<file path="config.mk">
export PLATFORM = ihp-sg13g2
export DESIGN_NAME = md_issue_ctrl
export DESIGN_NICKNAME = d
export VERILOG_FILES = /design/src/rtl/md_issue_ctrl_pkg.sv /design/src/rtl/md_issue_ctrl_occupancy_fsm.sv /design/src/rtl/md_issue_ctrl.sv
export SDC_FILE = /design/constraint.sdc
export NUM_CORES = 1
export LEC_CHECK = 0
export BUFFER_PORTS_ARGS = -buffer_cell sg13g2_buf_2
export CORE_MARGIN = 30
export CORE_UTILIZATION = 52
export DETAILED_ROUTE_END_ITERATION = 12
export PLACE_DENSITY = 0.89
export SLEW_MARGIN = 15
export SYNTH_ARGS = -nofsm -noshare
export SYNTH_HDL_FRONTEND = slang
export SYNTH_SLANG_ARGS = --single-unit
</file>
<file path="constraint.sdc">
create_clock -name clk -period 1.6 [get_ports clk]
set_clock_uncertainty 0.1 [all_clocks]
set_input_delay 0.32 -clock clk [delete_from_list [all_inputs] [get_ports clk]]
set_output_delay 0.32 -clock clk [all_outputs]
set_load 0.01 [all_outputs]
</file>
<file path="src/rtl/md_issue_ctrl_pkg.sv">
// Shared encodings and decode helpers for the MD issue controller.
package md_issue_ctrl_pkg;

  typedef enum logic [3:0] {
    MD_NONE  = 4'd0,
    MD_MULT  = 4'd1,
    MD_MULTU = 4'd2,
    MD_DIV   = 4'd3,
    MD_DIVU  = 4'd4,
    MD_MTHI  = 4'd5,
    MD_MTLO  = 4'd6,
    MD_MFHI  = 4'd7,
    MD_MFLO  = 4'd8
  } md_op_e;

  typedef enum logic [1:0] {
    IDLE = 2'd0,
    MUL  = 2'd1,
    DIV  = 2'd2
  } md_state_e;

  // Decode bounds: ops 1..4 start the unit, ops 1..8 talk to it at all.
  localparam logic [3:0] MD_START_LO = 4'd1;
  localparam logic [3:0] MD_START_HI = 4'd4;
  localparam logic [3:0] MD_CLASS_HI = 4'd8;

  // HI/LO read select presented alongside the E-stage op.
  localparam logic [1:0] MF_NONE = 2'd0;
  localparam logic [1:0] MF_HI   = 2'd1;
  localparam logic [1:0] MF_LO   = 2'd2;

  function automatic logic is_start(input logic [3:0] op);
    return (op >= MD_START_LO) && (op <= MD_START_HI);
  endfunction

  function automatic logic is_md(input logic [3:0] op);
    return (op >= MD_START_LO) && (op <= MD_CLASS_HI);
  endfunction

  function automatic logic is_mul(input logic [3:0] op);
    return (op == MD_MULT) || (op == MD_MULTU);
  endfunction

  function automatic logic is_div(input logic [3:0] op);
    return (op == MD_DIV) || (op == MD_DIVU);
  endfunction

  // Reserved codes 9..15 behave exactly like "no op".
  function automatic logic [3:0] norm_op(input logic [3:0] op);
    return (op > MD_CLASS_HI) ? MD_NONE : op;
  endfunction

  function automatic logic [1:0] mf_sel_of(input logic [3:0] op);
    case (op)
      MD_MFHI: return MF_HI;
      MD_MFLO: return MF_LO;
      default: return MF_NONE;
    endcase
  endfunction

endpackage

</file>
<file path="src/rtl/md_issue_ctrl_occupancy_fsm.sv">
// Local mirror of MDU occupancy: IDLE/MUL/DIV with a cycle counter.
import md_issue_ctrl_pkg::*;

module md_occupancy_fsm #(
  parameter int MULT_CYCLES = 5,
  parameter int DIV_CYCLES  = 10,
  parameter int CNT_W       = 4
) (
  input  logic       clk,
  input  logic       reset,
  input  logic [3:0] e_md_op,
  output logic       busy_mirror
);

  localparam logic [CNT_W-1:0] MULT_LAST = CNT_W'(MULT_CYCLES);
  localparam logic [CNT_W-1:0] DIV_LAST  = CNT_W'(DIV_CYCLES);
  localparam logic [CNT_W-1:0] CNT_ONE   = CNT_W'(1);

  md_state_e        state_q, state_d;
  logic [CNT_W-1:0] cnt_q, cnt_d;

  // State and counter registers; reset abandons any mirrored operation.
  always_ff @(posedge clk) begin
    if (reset) begin
      state_q <= IDLE;
      cnt_q   <= '0;
    end else begin
      state_q <= state_d;
      cnt_q   <= cnt_d;
    end
  end

  // Next state: a start op in E launches, the counter times the busy window.
  always_comb begin
    state_d     = state_q;
    cnt_d       = cnt_q;
    busy_mirror = (state_q != IDLE);
    case (state_q)
      IDLE: begin
        if (is_mul(e_md_op)) begin
          state_d = MUL;
          cnt_d   = CNT_ONE;
        end else if (is_div(e_md_op)) begin
          state_d = DIV;
          cnt_d   = CNT_ONE;
        end
      end
      MUL: begin
        if (cnt_q == MULT_LAST) begin
          state_d = IDLE;
          cnt_d   = '0;
        end else begin
          cnt_d = cnt_q + CNT_ONE;
        end
      end
      DIV: begin
        if (cnt_q == DIV_LAST) begin
          state_d = IDLE;
          cnt_d   = '0;
        end else begin
          cnt_d = cnt_q + CNT_ONE;
        end
      end
      default: begin
        state_d = IDLE;
        cnt_d   = '0;
      end
    endcase
  end

endmodule

</file>
<file path="src/rtl/md_issue_ctrl.sv">
// D->E register for MD ops, MD stall generation and MDU consistency check.
import md_issue_ctrl_pkg::*;

module md_issue_ctrl #(
  parameter int MULT_CYCLES = 5,
  parameter int DIV_CYCLES  = 10,
  parameter int CNT_W       = 4
) (
  input  logic        clk,
  input  logic        reset,
  input  logic [3:0]  d_md_op,
  input  logic [31:0] d_rs,
  input  logic [31:0] d_rt,
  input  logic        stall_ext,
  input  logic        md_busy,
  output logic        stall_md,
  output logic [3:0]  e_md_op,
  output logic [31:0] e_A,
  output logic [31:0] e_B,
  output logic [1:0]  e_mf_sel,
  output logic        busy_mirror,
  output logic        desync
);

  logic armed;

  md_occupancy_fsm #(
    .MULT_CYCLES (MULT_CYCLES),
    .DIV_CYCLES  (DIV_CYCLES),
    .CNT_W       (CNT_W)
  ) u_occ (
    .clk         (clk),
    .reset       (reset),
    .e_md_op     (e_md_op),
    .busy_mirror (busy_mirror)
  );

  // Any MD op waits while a start sits in E or the unit is still working.
  always_comb begin
    stall_md = is_md(d_md_op) && (is_start(e_md_op) || busy_mirror);
  end

  // E register: bubble on any stall, operands hold so they never toggle needlessly.
  always_ff @(posedge clk) begin
    if (reset) begin
      e_md_op  <= MD_NONE;
      e_A      <= '0;
      e_B      <= '0;
      e_mf_sel <= MF_NONE;
    end else if (stall_md || stall_ext) begin
      e_md_op  <= MD_NONE;
      e_mf_sel <= MF_NONE;
    end else begin
      e_md_op  <= norm_op(d_md_op);
      e_A      <= d_rs;
      e_B      <= d_rt;
      e_mf_sel <= mf_sel_of(norm_op(d_md_op));
    end
  end

  // Sticky mismatch flag; the first edge after reset is skipped while the MDU settles.
  always_ff @(posedge clk) begin
    if (reset) begin
      armed  <= 1'b0;
      desync <= 1'b0;
    end else begin
      armed <= 1'b1;
      if (armed && (md_busy != busy_mirror)) desync <= 1'b1;
    end
  end

endmodule

</file>
## Word level (Yosys, flattened, before mapping)

Cells that the tools add are included.

- Output and inout port bits: 73
- Input bits: 72
- Word-level logic and storage cells: 53
- Bits in registers: 78

- Equality and inequality tests: 14
- Add/sub/neg operators: 1
- $lt $le $gt $ge: 5
- Muxes and demuxes: 13
- Reduce and logical (&&, ||, !) cells: 12

Operator list:

| operator | count |
|---|---|
| two-way mux 4 bit | 5 |
| equality test 4 x 3 -> 1 bit (second input constant) | 3 |
| case mux 4 bit (3 select lines) | 1 |
| equality test 4 x 2 -> 1 bit (second input constant) | 2 |
| equality test 4 bit (second input constant) | 2 |
| greater-or-equal comparator 4 x 1 -> 1 bit (second input constant) | 2 |
| two-way mux 2 bit | 4 |
| case mux 2 bit (3 select lines) | 1 |
| adder 4 x 1 -> 4 bit (second input constant) | 1 |
| equality test 4 x 1 -> 1 bit (second input constant) | 1 |
| > comparator 4 bit (second input constant) | 1 |
| less-or-equal comparator 4 x 3 -> 1 bit (second input constant) | 1 |
| less-or-equal comparator 4 bit (second input constant) | 1 |
| logical AND 1 bit | 4 |
| logical OR 1 bit | 4 |
| inequality test 2 x 1 -> 1 bit (second input constant) | 2 |
| case mux 2 bit (2 select lines) | 1 |
| inequality test 3 x 1 -> 1 bit (second input constant) | 1 |
| AND reduction 3 bit | 1 |
| equality test 2 x 1 -> 1 bit (second input constant) | 1 |
| equality test 2 bit (second input constant) | 1 |
| zero test 2 bit | 1 |
| nonzero test 2 bit | 1 |
| OR reduction 2 bit | 1 |
| 2 further kinds | 2 |

## Longest topological paths before layout

Gate-level depths: netlist of the first run.

- Depth in word-level cells: 6
- Gate-level depth with buffers: 7
- Mapped depth without buffers: 5

## Cells and area by module

From an unflattened synthesis of the first run, not the netlist that was laid out.

- Cell total of the unflattened synthesis: 375
- Area, all modules: 7292.0 um2

By module, submodules not included:

| module | cells each | area each (um2) | sequential area each (um2) | instances |
|---|---|---|---|---|
| md_issue_ctrl | 314 | 6497.3 | 3527.2 | 1 |
| md_occupancy_fsm | 61 | 794.7 | 293.9 | 1 |

## Least setup slack after synthesis of the first run

No wires, ideal clock.

- Kind: input port to flip-flop
- Start point: input d_md_op[2]
- End point: register e_A[18]
- Slack: 0.298 ns
- Library setup time: 0.132 ns
- Path buffers: 2
- Stages on the path: 7
- Arrival: 1.070 ns
- Data required time: 1.368 ns
- Cell sequence: nor3_2 -> mux2_2 -> a21o_2 -> buf_16 -> buf_16 -> nand2_2 -> a21oi_2

- Longest elaborated chain between the ends: 4
- Elaborated cells on any way between the ends: 5
- Classes of those cells: order compare (2); reduce/logical (3)

Ends and longest elaborated chain:

| what | RTL line | text |
|---|---|---|
| start, declared | md_issue_ctrl.sv:11 | `input logic [3:0] d_md_op,` |
| greater-or-equal comparator 4 x 1 -> 1 bit or less-or-equal comparator 4 bit (tied branches) | md_issue_ctrl_pkg.sv:37 | `return (op >= MD_START_LO) && (op <= MD_CLASS_HI);` |
| logical AND 1 bit (*) | md_issue_ctrl_pkg.sv:37 |  |
| logical AND 1 bit (*) | md_issue_ctrl.sv:40 | `stall_md = is_md(d_md_op) && (is_start(e_md_op) \|\| busy_mirror);` |
| logical OR 1 bit (*) | md_issue_ctrl.sv:50 | `end else if (stall_md \|\| stall_ext) begin` |
| end signal, assigned | md_issue_ctrl.sv:55 | `e_A <= d_rs;` |
| end, declared | md_issue_ctrl.sv:18 | `output logic [31:0] e_A,` |

Mark *: on every way between the ends. The rest lies on a longest branch, timed or not.
A chain may end at the register's enable or synchronous reset.

## Worst setup path after layout of the first run

- Start point: register e_md_op[0]
- End point: output stall_md

- Longest elaborated chain between the ends: 4
- Elaborated cells on any way between the ends: 5
- Classes of those cells: order compare (2); reduce/logical (3)

Ends and longest elaborated chain:

| what | RTL line | text |
|---|---|---|
| start, declared | md_issue_ctrl.sv:17 | `output logic [3:0] e_md_op,` |
| start signal, assigned | md_issue_ctrl.sv:54 | `e_md_op <= norm_op(d_md_op);` |
| greater-or-equal comparator 4 x 1 -> 1 bit or less-or-equal comparator 4 x 3 -> 1 bit (tied branches) | md_issue_ctrl_pkg.sv:33 | `return (op >= MD_START_LO) && (op <= MD_START_HI);` |
| logical AND 1 bit (*) | md_issue_ctrl_pkg.sv:33 |  |
| logical OR 1 bit (*) | md_issue_ctrl.sv:40 |  |
| logical AND 1 bit (*) | md_issue_ctrl.sv:40 |  |
| end, declared | md_issue_ctrl.sv:16 | `output logic stall_md,` |

Marked as above.

==> results of run 1 <==
-- worst paths after layout --
check / slack [ns] / end
worst max register to register: 0.18 / e_B[26]
worst min-delay path: 0.06 / e_B[10]
worst min register to register: 0.19 / desync
worst max-delay path: 0.13 / stall_md
-- layout make-up --
type                            instances  area (um2)  area share, %
Clock buffer                           17         392           4.29
Clock inverter                          2        10.9          0.119
Inverter                                2        10.9          0.119
Multi-Input combinational cell        254        2690           29.4
Sequential cell                        78        3820           41.8
Tie cell                               78         566           6.19
Timing Repair Buffer                  187        1660           18.1
-- kinds of logic after synthesis --
kind of cell	after synthesis	synth area share, %
other	1	0.103
AOI/OAI and AO/OA	85	15.7
xor gates and xnor gates	3	0.616
muxes	1	0.282
and+or+nand+nor	165	21.3
buffers and inverters	25	7.93
DFF	78	54.0
-- per-layer routing --
layer / GRT usage (%) / vias to the layer above / share of wire, % / wire length, um
Metal1: - / 1681 / - / -
Metal2: 18.7 / 1375 / 56 / 9220
Metal3: 10.8 / 41 / 42 / 6890
Metal4: 0 / 0 / 1.8 / 294
Metal5: 0 / - / 0 / 0
-- state kept, by name (all words and copies together) (netlist names) --
register	flops
armed	1
desync	1
e_A	32
e_B	32
e_md_op	4
e_mf_sel	2
u_occ.cnt_q	4
u_occ.state_q	2
-- synthesized netlist by cell type, drive strengths merged --
library cell,n
nand2,131
dfrbpq,78
a21oi,74
buf,23
nor2,8
o21ai,7
nand2b,6
and3,5
a21o,4
nor2b,3
nor3,3
and2,2
and4,2
inv,2
nand3,2
xor2,2
mux2,1
nand3b,1
nand4,1
or3,1
tiehi,1
xnor2,1
-- power groups by stage --
stage               Combinational [W]  Sequential (W)  Clock [W]
global route                 0.000836         0.00293    0.00135
CTS                          0.000765         0.00292    0.00128
floorplan                    0.000557         0.00296          0
detailed placement           0.000763         0.00294          0
finish                       0.000757         0.00292    0.00125
global placement             0.000735         0.00293          0
-- through the flow --
stage / hold WS [ns] / area (um2) / power, W / setup TNS, ns / utilization [%]
2_1_floorplan: 0.176 / 7630 / 0.00351 / 0 / -
3_3_place_gp: 0.172 / 8730 / 0.00367 / 0 / 66.3
3_5_place_dp: 0.188 / 8730 / 0.00370 / -0.0755 / 66.3
4_1_cts: 0.0401 / 9140 / 0.00496 / 0 / 69.4
5_1_grt: 0.0271 / 9140 / 0.00511 / -0.00514 / 69.4
6_report: 0.0601 / 9140 / 0.00492 / 0 / 69.4
-- placed cells by master (no fill, tap or decap), types with 2 or more instances in the layout --
cell / netlist / layout
nand3_1: 2 / 2
and2_1: 2 / 2
and4_1: 2 / 2
buf_4: 0 / 4
xor2_1: 2 / 2
tiehi: 1 / 78
inv_1: 2 / 4
dfrbpq_1: 78 / 77
a21oi_2: 60 / 60
and3_1: 5 / 5
nor2_1: 8 / 8
nand2_1: 71 / 71
nor2b_1: 3 / 3
buf_8: 7 / 16
nand2b_1: 6 / 6
buf_1: 8 / 31
nor3_1: 2 / 2
buf_2: 1 / 153
o21ai_1: 7 / 7
a21o_1: 3 / 3
a21oi_1: 14 / 14
nand2_2: 60 / 60
-- repair_timing --
action / CTS / global route
gates resized for setup: 0 / 1
setup buffers: 0 / 1
setup endpoints to repair: 0 / 1
-- tightest hold or removal path, stage by stage --
cell and delay, ns:
buf_2 0.06, nand2_2 0.03, a21oi_2 0.04
==> impl_metrics.py, run 1 <==
metrics = {
    "worst_setup_path": {
        "critical_path_class": "reg -> out",
        "start_kind": "flip-flop",
        "r2r_start": "e_md_op[0]",
        "cp.required_ns": 1.18,
        "critPathLaunch": "e_md_op[0]",
        "crit_fanout": 4,
        "arrival_ns": 1.05,
        "rr_worst_depth": 8,
        "path_buf_inv": 1,
        "endpoint_kind": "output pin",
        "path_depth": 5,
        "critPathTopFamily": "simple AND/OR/NAND/NOR gates",
        "slowest_stage": "dfrbpq_1",
        "slowest_delay_ns": 0.20,
        "cp_cell_sequence": "o21ai_1 > nand3b_1 > and2_1 > nor2_1 > buf_2",
    },
    "place": {
        "post-dp-hpwl_mm": 13.9,
        "portBuffers": 144,
        "dpl_worst_slack_ns": -0.0288,
        "gp_congestion": 0.559,
        "placedCellCount": 598,
    },
    "clocking": {
        "cts_tree": "done",
        "clk_path_buf_depth": 2,
        "cts_buffers": 17,
        "clk_latency_ns": 0.33,
        "ctsHoldBuffers": 0,
        "h-tree-depth": 4,
        "root_buffer": "buf_4",
        "clock-sinks": 78,
        "cts.clk_slew.worst_paths_ns": 0.03,
    },
    "global_route": {
        "grt_pass1_wl_mm": 24.1,
        "overflow": 0,
        "grt_max_degree": 17,
        "grtUsageTotal_pct": 7.16,
        "grt_pass1_vias": 3285,
        "antenna_found_initial": 0,
    },
    "timing": {
        "setup_viol": 0,
        "drv_slew": 0,
        "slew_headroom_pct": 90.1,
        "min_period_ns": 1.47,
        "period_share_pct": 91.8,
        "worst_slew_pin_slew_ns": 0.247,
        "setup_slack_ns": 0.131,
        "drv_fanout": 1,
        "max_freq_mhz": 681,
        "hold_viol": 0,
    },
    "yosys": {
        "ys_seq_area_share_pct": 54.0,
        "avgSynthCellArea_um2": 19.8,
        "netlist_area_um2": 7070,
        "yosys_warnings": 1,
        "syn_inst": 358,
        "synth-seq-cells": 78,
        "ys_types": 29,
        "yosys-top-cells-area": "dfrbpq_1, a21oi_2, nand2_2",
        "yosysTopAreaCell": "dfrbpq_1",
        "yosysTopAreaCellShare_pct": 54.0,
    },
    "outcome": {
        "outcome": "finished, violations left",
        "violations": "max-fanout violations",
    },
    "route": {
        "drt_iter0_markers": 165,
        "routed_wl_mm": 16.4,
        "ant_nets": 0,
        "num_vias": 3097,
        "wl_per_cell_um": 26.5,
        "viasPerCell": 5.01,
        "first_pass_iters": 4,
        "drc_errors": 0,
    },
    "floorplan": {
        "die_x_um": 177,
        "initial_core_util_pct": 53.7,
        "core_area_um2": 13200,
        "row_count": 30,
        "die-area_um2": 31200,
        "pin_count": 145,
        "taps": 0,
        "die_h_um": 177,
    },
    "final_layout": {
        "final_cells": 618,
        "antenna_cells": 0,
        "synthToLayoutAreaGrowth_pct": 29.3,
        "fin_nets": 690,
        "n_fill_cell": 637,
        "final_layout_size_suffix_gt1_share_pct": 48.1,
    },
    "hold_path": {
        "holdCritStartpoint": "d_rt[10]",
        "min_path_cells": 3,
        "hold_path.class": "in -> reg",
    },
    "pwr": {
        "p_comb_share_pct": 15.4,
        "power_density_nw_per_um2": 538,
        "clockPowerShare_pct": 25.3,
        "seqPwrFrac_pct": 59.3,
        "p_int_w": 0.00392,
        "p_sw_w": 0.000995,
        "power_leakage_nw": 313,
        "peakVddDrop_mv": 16.4,
        "p_sw_share_pct": 20.2,
    },
    "flow_run": {
        "cap_violations": 0,
    },
}
No activity file was read; power rests on OpenSTA's default activity.
==> run 2: changes to the inputs <==
--- a/config.mk
+++ b/config.mk
@@ -7,9 +7,10 @@
 export LEC_CHECK = 0
 export BUFFER_PORTS_ARGS = -buffer_cell sg13g2_buf_2
 export CORE_MARGIN = 30
-export CORE_UTILIZATION = 52
+export CORE_UTILIZATION = 55
+export CTS_BUF_LIST = sg13g2_buf_16
 export DETAILED_ROUTE_END_ITERATION = 12
-export PLACE_DENSITY = 0.89
+export PLACE_DENSITY = 0.93
 export SLEW_MARGIN = 15
 export SYNTH_ARGS = -nofsm -noshare
 export SYNTH_HDL_FRONTEND = slang
==> constraint.sdc (replaced) <==
create_clock -name clk -period 1.7 [get_ports clk]
set_clock_uncertainty 0.1 [all_clocks]
set_input_delay 0.34 -clock clk [delete_from_list [all_inputs] [get_ports clk]]
set_output_delay 0.34 -clock clk [all_outputs]
set_load 0.01 [all_outputs]
==> impl_metrics.py, run 2 (same netlist as run 1, synthesis figures left out) <==
metrics = {
    "final_layout": {
        "final_common_cell": "buf_2",
        "top_regs": "e_A: 32 flops, e_B: 32 flops",
        "synthToLayoutAreaGrowth_pct": 34.9,
        "fin_nets": 688,
        "final_cell_mix": "buf_2, dfrbpq_1, tiehi",
        "antenna_cells": 0,
        "final_layout_size_suffix_gt1_share_pct": 48.1,
    },
    "pwr": {
        "clockPowerShare_pct": 36.6,
        "power_density_nw_per_um2": 575,
        "power_leakage_nw": 257,
        "p_comb_share_pct": 13.2,
        "p_int_w": 0.00444,
        "seqPwrFrac_pct": 50.2,
        "p_sw_w": 0.00104,
        "p_sw_share_pct": 19.0,
        "peakVddDrop_mv": 10.4,
    },
    "floorplan": {
        "die_h_um": 173,
        "row_count": 29,
        "pin_count": 145,
        "die_x_um": 173,
        "core_area_um2": 12400,
        "die-area_um2": 30100,
        "initial_core_util_pct": 57.2,
        "taps": 0,
    },
    "worst_setup_path": {
        "critical_path_class": "reg -> out",
        "endpoint_kind": "output pin",
        "rr_worst_depth": 7,
        "arrival_ns": 1.08,
        "rr_endpoint": "e_B[11]",
        "crit_fanout": 7,
        "cp.required_ns": 1.26,
        "start_kind": "flip-flop",
        "r2r_start": "e_md_op[1]",
        "r2r_setup_slack_ns": 0.29,
    },
    "timing": {
        "slew_headroom_pct": 90.0,
        "rsz0062_at_grt": "false",
        "hold_viol": 0,
        "worst_slew_pin_slew_ns": 0.250,
        "period_share_pct": 89.7,
        "drv_fanout": 1,
        "max_freq_mhz": 656,
        "drv_slew": 0,
        "setup_viol": 0,
        "min_period_ns": 1.52,
        "fin_setup_tns_ns": 0,
        "setup_slack_ns": 0.175,
    },
    "clocking": {
        "clock-sinks": 78,
        "h-tree-depth": 4,
        "cts.repair.resized": 0,
        "cts.clk_slew.worst_paths_ns": 0.02,
        "root_buffer": "buf_16",
        "clk_latency_ns": 0.21,
        "ctsHoldBuffers": 0,
        "clk_path_buf_depth": 2,
        "cts_setup_buffers": 0,
        "cts_tree": "done",
        "cts_buffers": 17,
    },
    "route": {
        "viasPerCell": 4.97,
        "num_vias": 3059,
        "ant_nets": 0,
        "drc_errors": 0,
        "wl_metal2_mm": 9.54,
        "first_pass_iters": 4,
        "dr_wl_metal3_mm": 6.77,
        "wl_per_cell_um": 26.9,
        "routed_wl_mm": 16.6,
        "drt_iter0_markers": 200,
        "dr_wl_metal4_um": 264,
    },
    "hold_path": {
        "hold_path.class": "reg -> reg",
        "holdCritStartpoint": "e_A[9]",
        "min_path_cells": 2,
        "hold_end": "e_A[9]",
    },
    "place": {
        "gp_congestion": 0.594,
        "portBuffers": 144,
        "dpl_worst_slack_ns": 0.0849,
        "post-dp-hpwl_mm": 14.0,
    },
    "global_route": {
        "grtUsageTotal_pct": 7.37,
        "grt_pass1_wl_mm": 24.5,
        "grt_pass1_vias": 3283,
        "overflow": 0,
        "grt_max_degree": 17,
        "antenna_found_initial": 0,
    },
    "flow_run": {
        "cap_violations": 0,
    },
    "outcome": {
        "outcome": "finished, violations left",
        "violations": "max-fanout violations",
    },
}
[run 2: cell types whose count changed in the layout (fill, tap and decap cells not counted), sizes merged]
cell and change:
buf -2
[run 2: worst max-delay path, cell delays in order, from the launching register on]
cell      delay (ns)
dfrbpq_1        0.20
o21ai_1         0.10
nand3b_1        0.20
and2_1          0.20
nor2_1          0.08
buf_2           0.10
[run 2: worst max path at each step]
stage / start / end / slack (ns)
6_report: e_md_op[1] / stall_md / 0.18
3_3_place_gp: d_md_op[2] / e_B[22] / 0.14
2_1_floorplan: d_md_op[2] / e_A[18] / 0.38
5_1_grt: e_md_op[1] / stall_md / 0.04
3_5_place_dp: d_md_op[2] / e_B[11] / 0.08
4_1_cts: e_md_op[1] / stall_md / 0.15
[run 2: power groups by stage]
| stage | Sequential [W] | Clock, W | Combinational [W] |
|---|---|---|---|
| after CTS | 0.00275 | 0.00203 | 0.000732 |
| after global routing | 0.00276 | 0.00210 | 0.000796 |
| after floorplan | 0.00278 | 0 | 0.000524 |
| final | 0.00275 | 0.00201 | 0.000725 |
| after global placement | 0.00276 | 0 | 0.000704 |
| after detailed placement | 0.00277 | 0 | 0.000728 |
[run 2: area by class of cell]
class / count / area (um2)
fill: 496 / 2820
multi-input combinational: 254 / 2690
timing repair buffer: 185 / 1680
tie: 78 / 566
clock inverter: 2 / 10.9
clock buffer: 17 / 771
inverter: 2 / 10.9
sequential: 78 / 3820
[run 2: metrics by stage]
step / hold WS [ns] / utilization, % / instance area (um2) / std cells / total power (W)
floorplan: 0.176 / - / 7630 / 435 / 0.00331
global placement: 0.171 / 70.9 / 8760 / 597 / 0.00346
detailed placement: 0.185 / 70.9 / 8760 / 597 / 0.00350
CTS: 0.185 / 77.2 / 9550 / 616 / 0.00552
global route: 0.186 / 77.2 / 9550 / 616 / 0.00566
finish: 0.188 / 77.2 / 9550 / 616 / 0.00548
[run 2: per-layer routing]
layer / part of all wire, % / GRT usage (%) / vias to the layer above
Metal5: 0 / 0 / -
Metal4: 1.6 / 0 / 0
Metal3: 41 / 10.6 / 37
Metal2: 58 / 19.8 / 1337
Metal1: - / - / 1685
==> run 3: changes to the inputs <==
--- a/config.mk
+++ b/config.mk
@@ -9,6 +9,7 @@
 export CORE_MARGIN = 30
 export CORE_UTILIZATION = 55
 export CTS_BUF_LIST = sg13g2_buf_16
+export CTS_CLUSTER_DIAMETER = 40
 export DETAILED_ROUTE_END_ITERATION = 12
 export PLACE_DENSITY = 0.93
 export SLEW_MARGIN = 15
==> constraint.sdc (replaced) <==
create_clock -name clk -period 1.7 [get_ports clk]
set_clock_uncertainty 0.1 [all_clocks]
set_input_delay 0.255 -clock clk [delete_from_list [all_inputs] [get_ports clk]]
set_output_delay 0.255 -clock clk [all_outputs]
set_load 0.01 [all_outputs]
==> impl_metrics.py, run 3 (same netlist as run 1, synthesis figures left out) <==
metrics = {
    "outcome": {
        "outcome": "finished, violations left",
        "violations": "max-fanout violations",
    },
    "place": {
        "portBuffers": 144,
        "post-dp-hpwl_mm": 13.8,
        "gp_congestion": 0.580,
    },
    "global_route": {
        "grtUsageTotal_pct": 7.40,
        "grt_max_degree": 17,
        "antenna_found_initial": 0,
        "grt_pass1_wl_mm": 24.6,
        "grt_pass1_vias": 3327,
        "overflow": 0,
    },
    "worst_setup_path": {
        "rr_worst_depth": 7,
        "critPathLaunch": "u_occ.state_q[0]",
        "arrival_ns": 1.07,
        "critPathMostFrequentCell": "nor2_1",
        "cp.required_ns": 1.34,
        "start_kind": "flip-flop",
        "slowest_stage": "nor2_1",
        "crit_fanout": 8,
        "slowest_delay_ns": 0.25,
        "cp_cell_sequence": "nor2_1 > and2_1 > nor2_1 > buf_2",
        "critical_path_class": "reg -> out",
        "r2r_start": "e_md_op[1]",
        "endpoint_kind": "output pin",
    },
    "hold_path": {
        "min_path_cells": 3,
        "holdCritStartpoint": "d_rs[14]",
        "hold_path.class": "in -> reg",
    },
    "timing": {
        "drv_fanout": 1,
        "hold_ws_ns": 0.116,
        "slew_headroom_pct": 89.1,
        "hold_viol": 0,
        "max_freq_mhz": 700,
        "setup_viol": 0,
        "min_period_ns": 1.43,
        "drv_slew": 0,
        "worst_slew_pin_slew_ns": 0.273,
        "fin_setup_tns_ns": 0,
        "rsz0062_at_grt": "false",
        "period_share_pct": 84.0,
    },
    "floorplan": {
        "pin_count": 145,
        "core_area_um2": 12400,
        "die-area_um2": 30100,
        "initial_core_util_pct": 57.2,
        "die_h_um": 173,
        "row_count": 29,
        "taps": 0,
        "die_x_um": 173,
    },
    "clocking": {
        "ctsHoldBuffers": 0,
        "h-tree-depth": 4,
        "root_buffer": "buf_16",
        "clk_path_buf_depth": 2,
        "clock-sinks": 78,
        "cts_tree": "done",
        "cts_setup_buffers": 0,
        "cts.repair.resized": 0,
        "cts_buffers": 17,
        "clk_latency_ns": 0.21,
        "cts.clk_slew.worst_paths_ns": 0.02,
    },
    "route": {
        "num_vias": 3076,
        "drt_iter0_markers": 175,
        "drc_errors": 0,
        "viasPerCell": 5.03,
        "routed_wl_mm": 16.5,
        "wl_per_cell_um": 26.9,
        "ant_nets": 0,
        "first_pass_iters": 4,
    },
    "final_layout": {
        "final_common_cell": "buf_2",
        "final_cell_mix": "buf_2, dfrbpq_1, tiehi",
        "antenna_cells": 0,
        "fin_nets": 684,
        "top_regs": "e_A: 32 flops, e_B: 32 flops",
        "final_layout_size_suffix_gt1_share_pct": 48.7,
        "synthToLayoutAreaGrowth_pct": 34.0,
    },
    "flow_run": {
        "cap_violations": 0,
    },
    "pwr": {
        "peakVddDrop_mv": 25.1,
        "power_leakage_nw": 256,
        "power_density_nw_per_um2": 578,
    },
}
run 3: cell types whose count changed in the layout (fill, tap and decap cells not counted), sizes merged:
cell | previous run | this run
buf | 202 | 198
run 3: layout make-up:
class / count / area [um2]
repair buffers: 181 / 1610
clock inverters: 2 / 10.9
inverters: 2 / 10.9
flip-flops and latches: 78 / 3820
multi-input cells: 254 / 2690
clock buffers: 17 / 771
tie cells: 78 / 566
fillers: 532 / 2890
run 3: report_power, final:
group	switching, W	internal, W
registers	0.0000600	0.00269
logic	0.000417	0.000291
clock network	0.000579	0.00144
run 3: layer usage:
metal	wire length (um)	global-route usage [%]	part of all wire [%]
Metal5	0	0	0
Metal3	6780	10.8	41
Metal2	9370	19.6	57
Metal4	317	0.116	1.9
run 3: path summary, 6_finish.rpt:
| check | end | slack [ns] |
|---|---|---|
| hold / removal | e_A[14] | 0.12 |
| hold reg to reg | e_A[9] | 0.19 |
| setup reg to reg | e_B[30] | 0.32 |
| setup / recovery | stall_md | 0.27 |
run 3: critical path, delay by kind of cell, from the launching register on:
kind                   cells  cell delay, ns
buffers and inverters      1            0.09
and+or+nand+nor            3            0.56
DFF                        1            0.22
run 3: per-stage QoR:
| stage | utilization, % | cell area [um2] | instances | total power (W) | setup slack [ns] |
|---|---|---|---|---|---|
| floorplan | - | 7630 | 435 | 0.00331 | 0.463 |
| global placement | 70.3 | 8690 | 593 | 0.00344 | 0.196 |
| detailed placement | 70.3 | 8690 | 593 | 0.00348 | 0.104 |
| CTS | 76.6 | 9480 | 612 | 0.00551 | 0.248 |
| global route | 76.6 | 9480 | 612 | 0.00566 | 0.177 |
| finish | 76.6 | 9480 | 612 | 0.00548 | 0.272 |
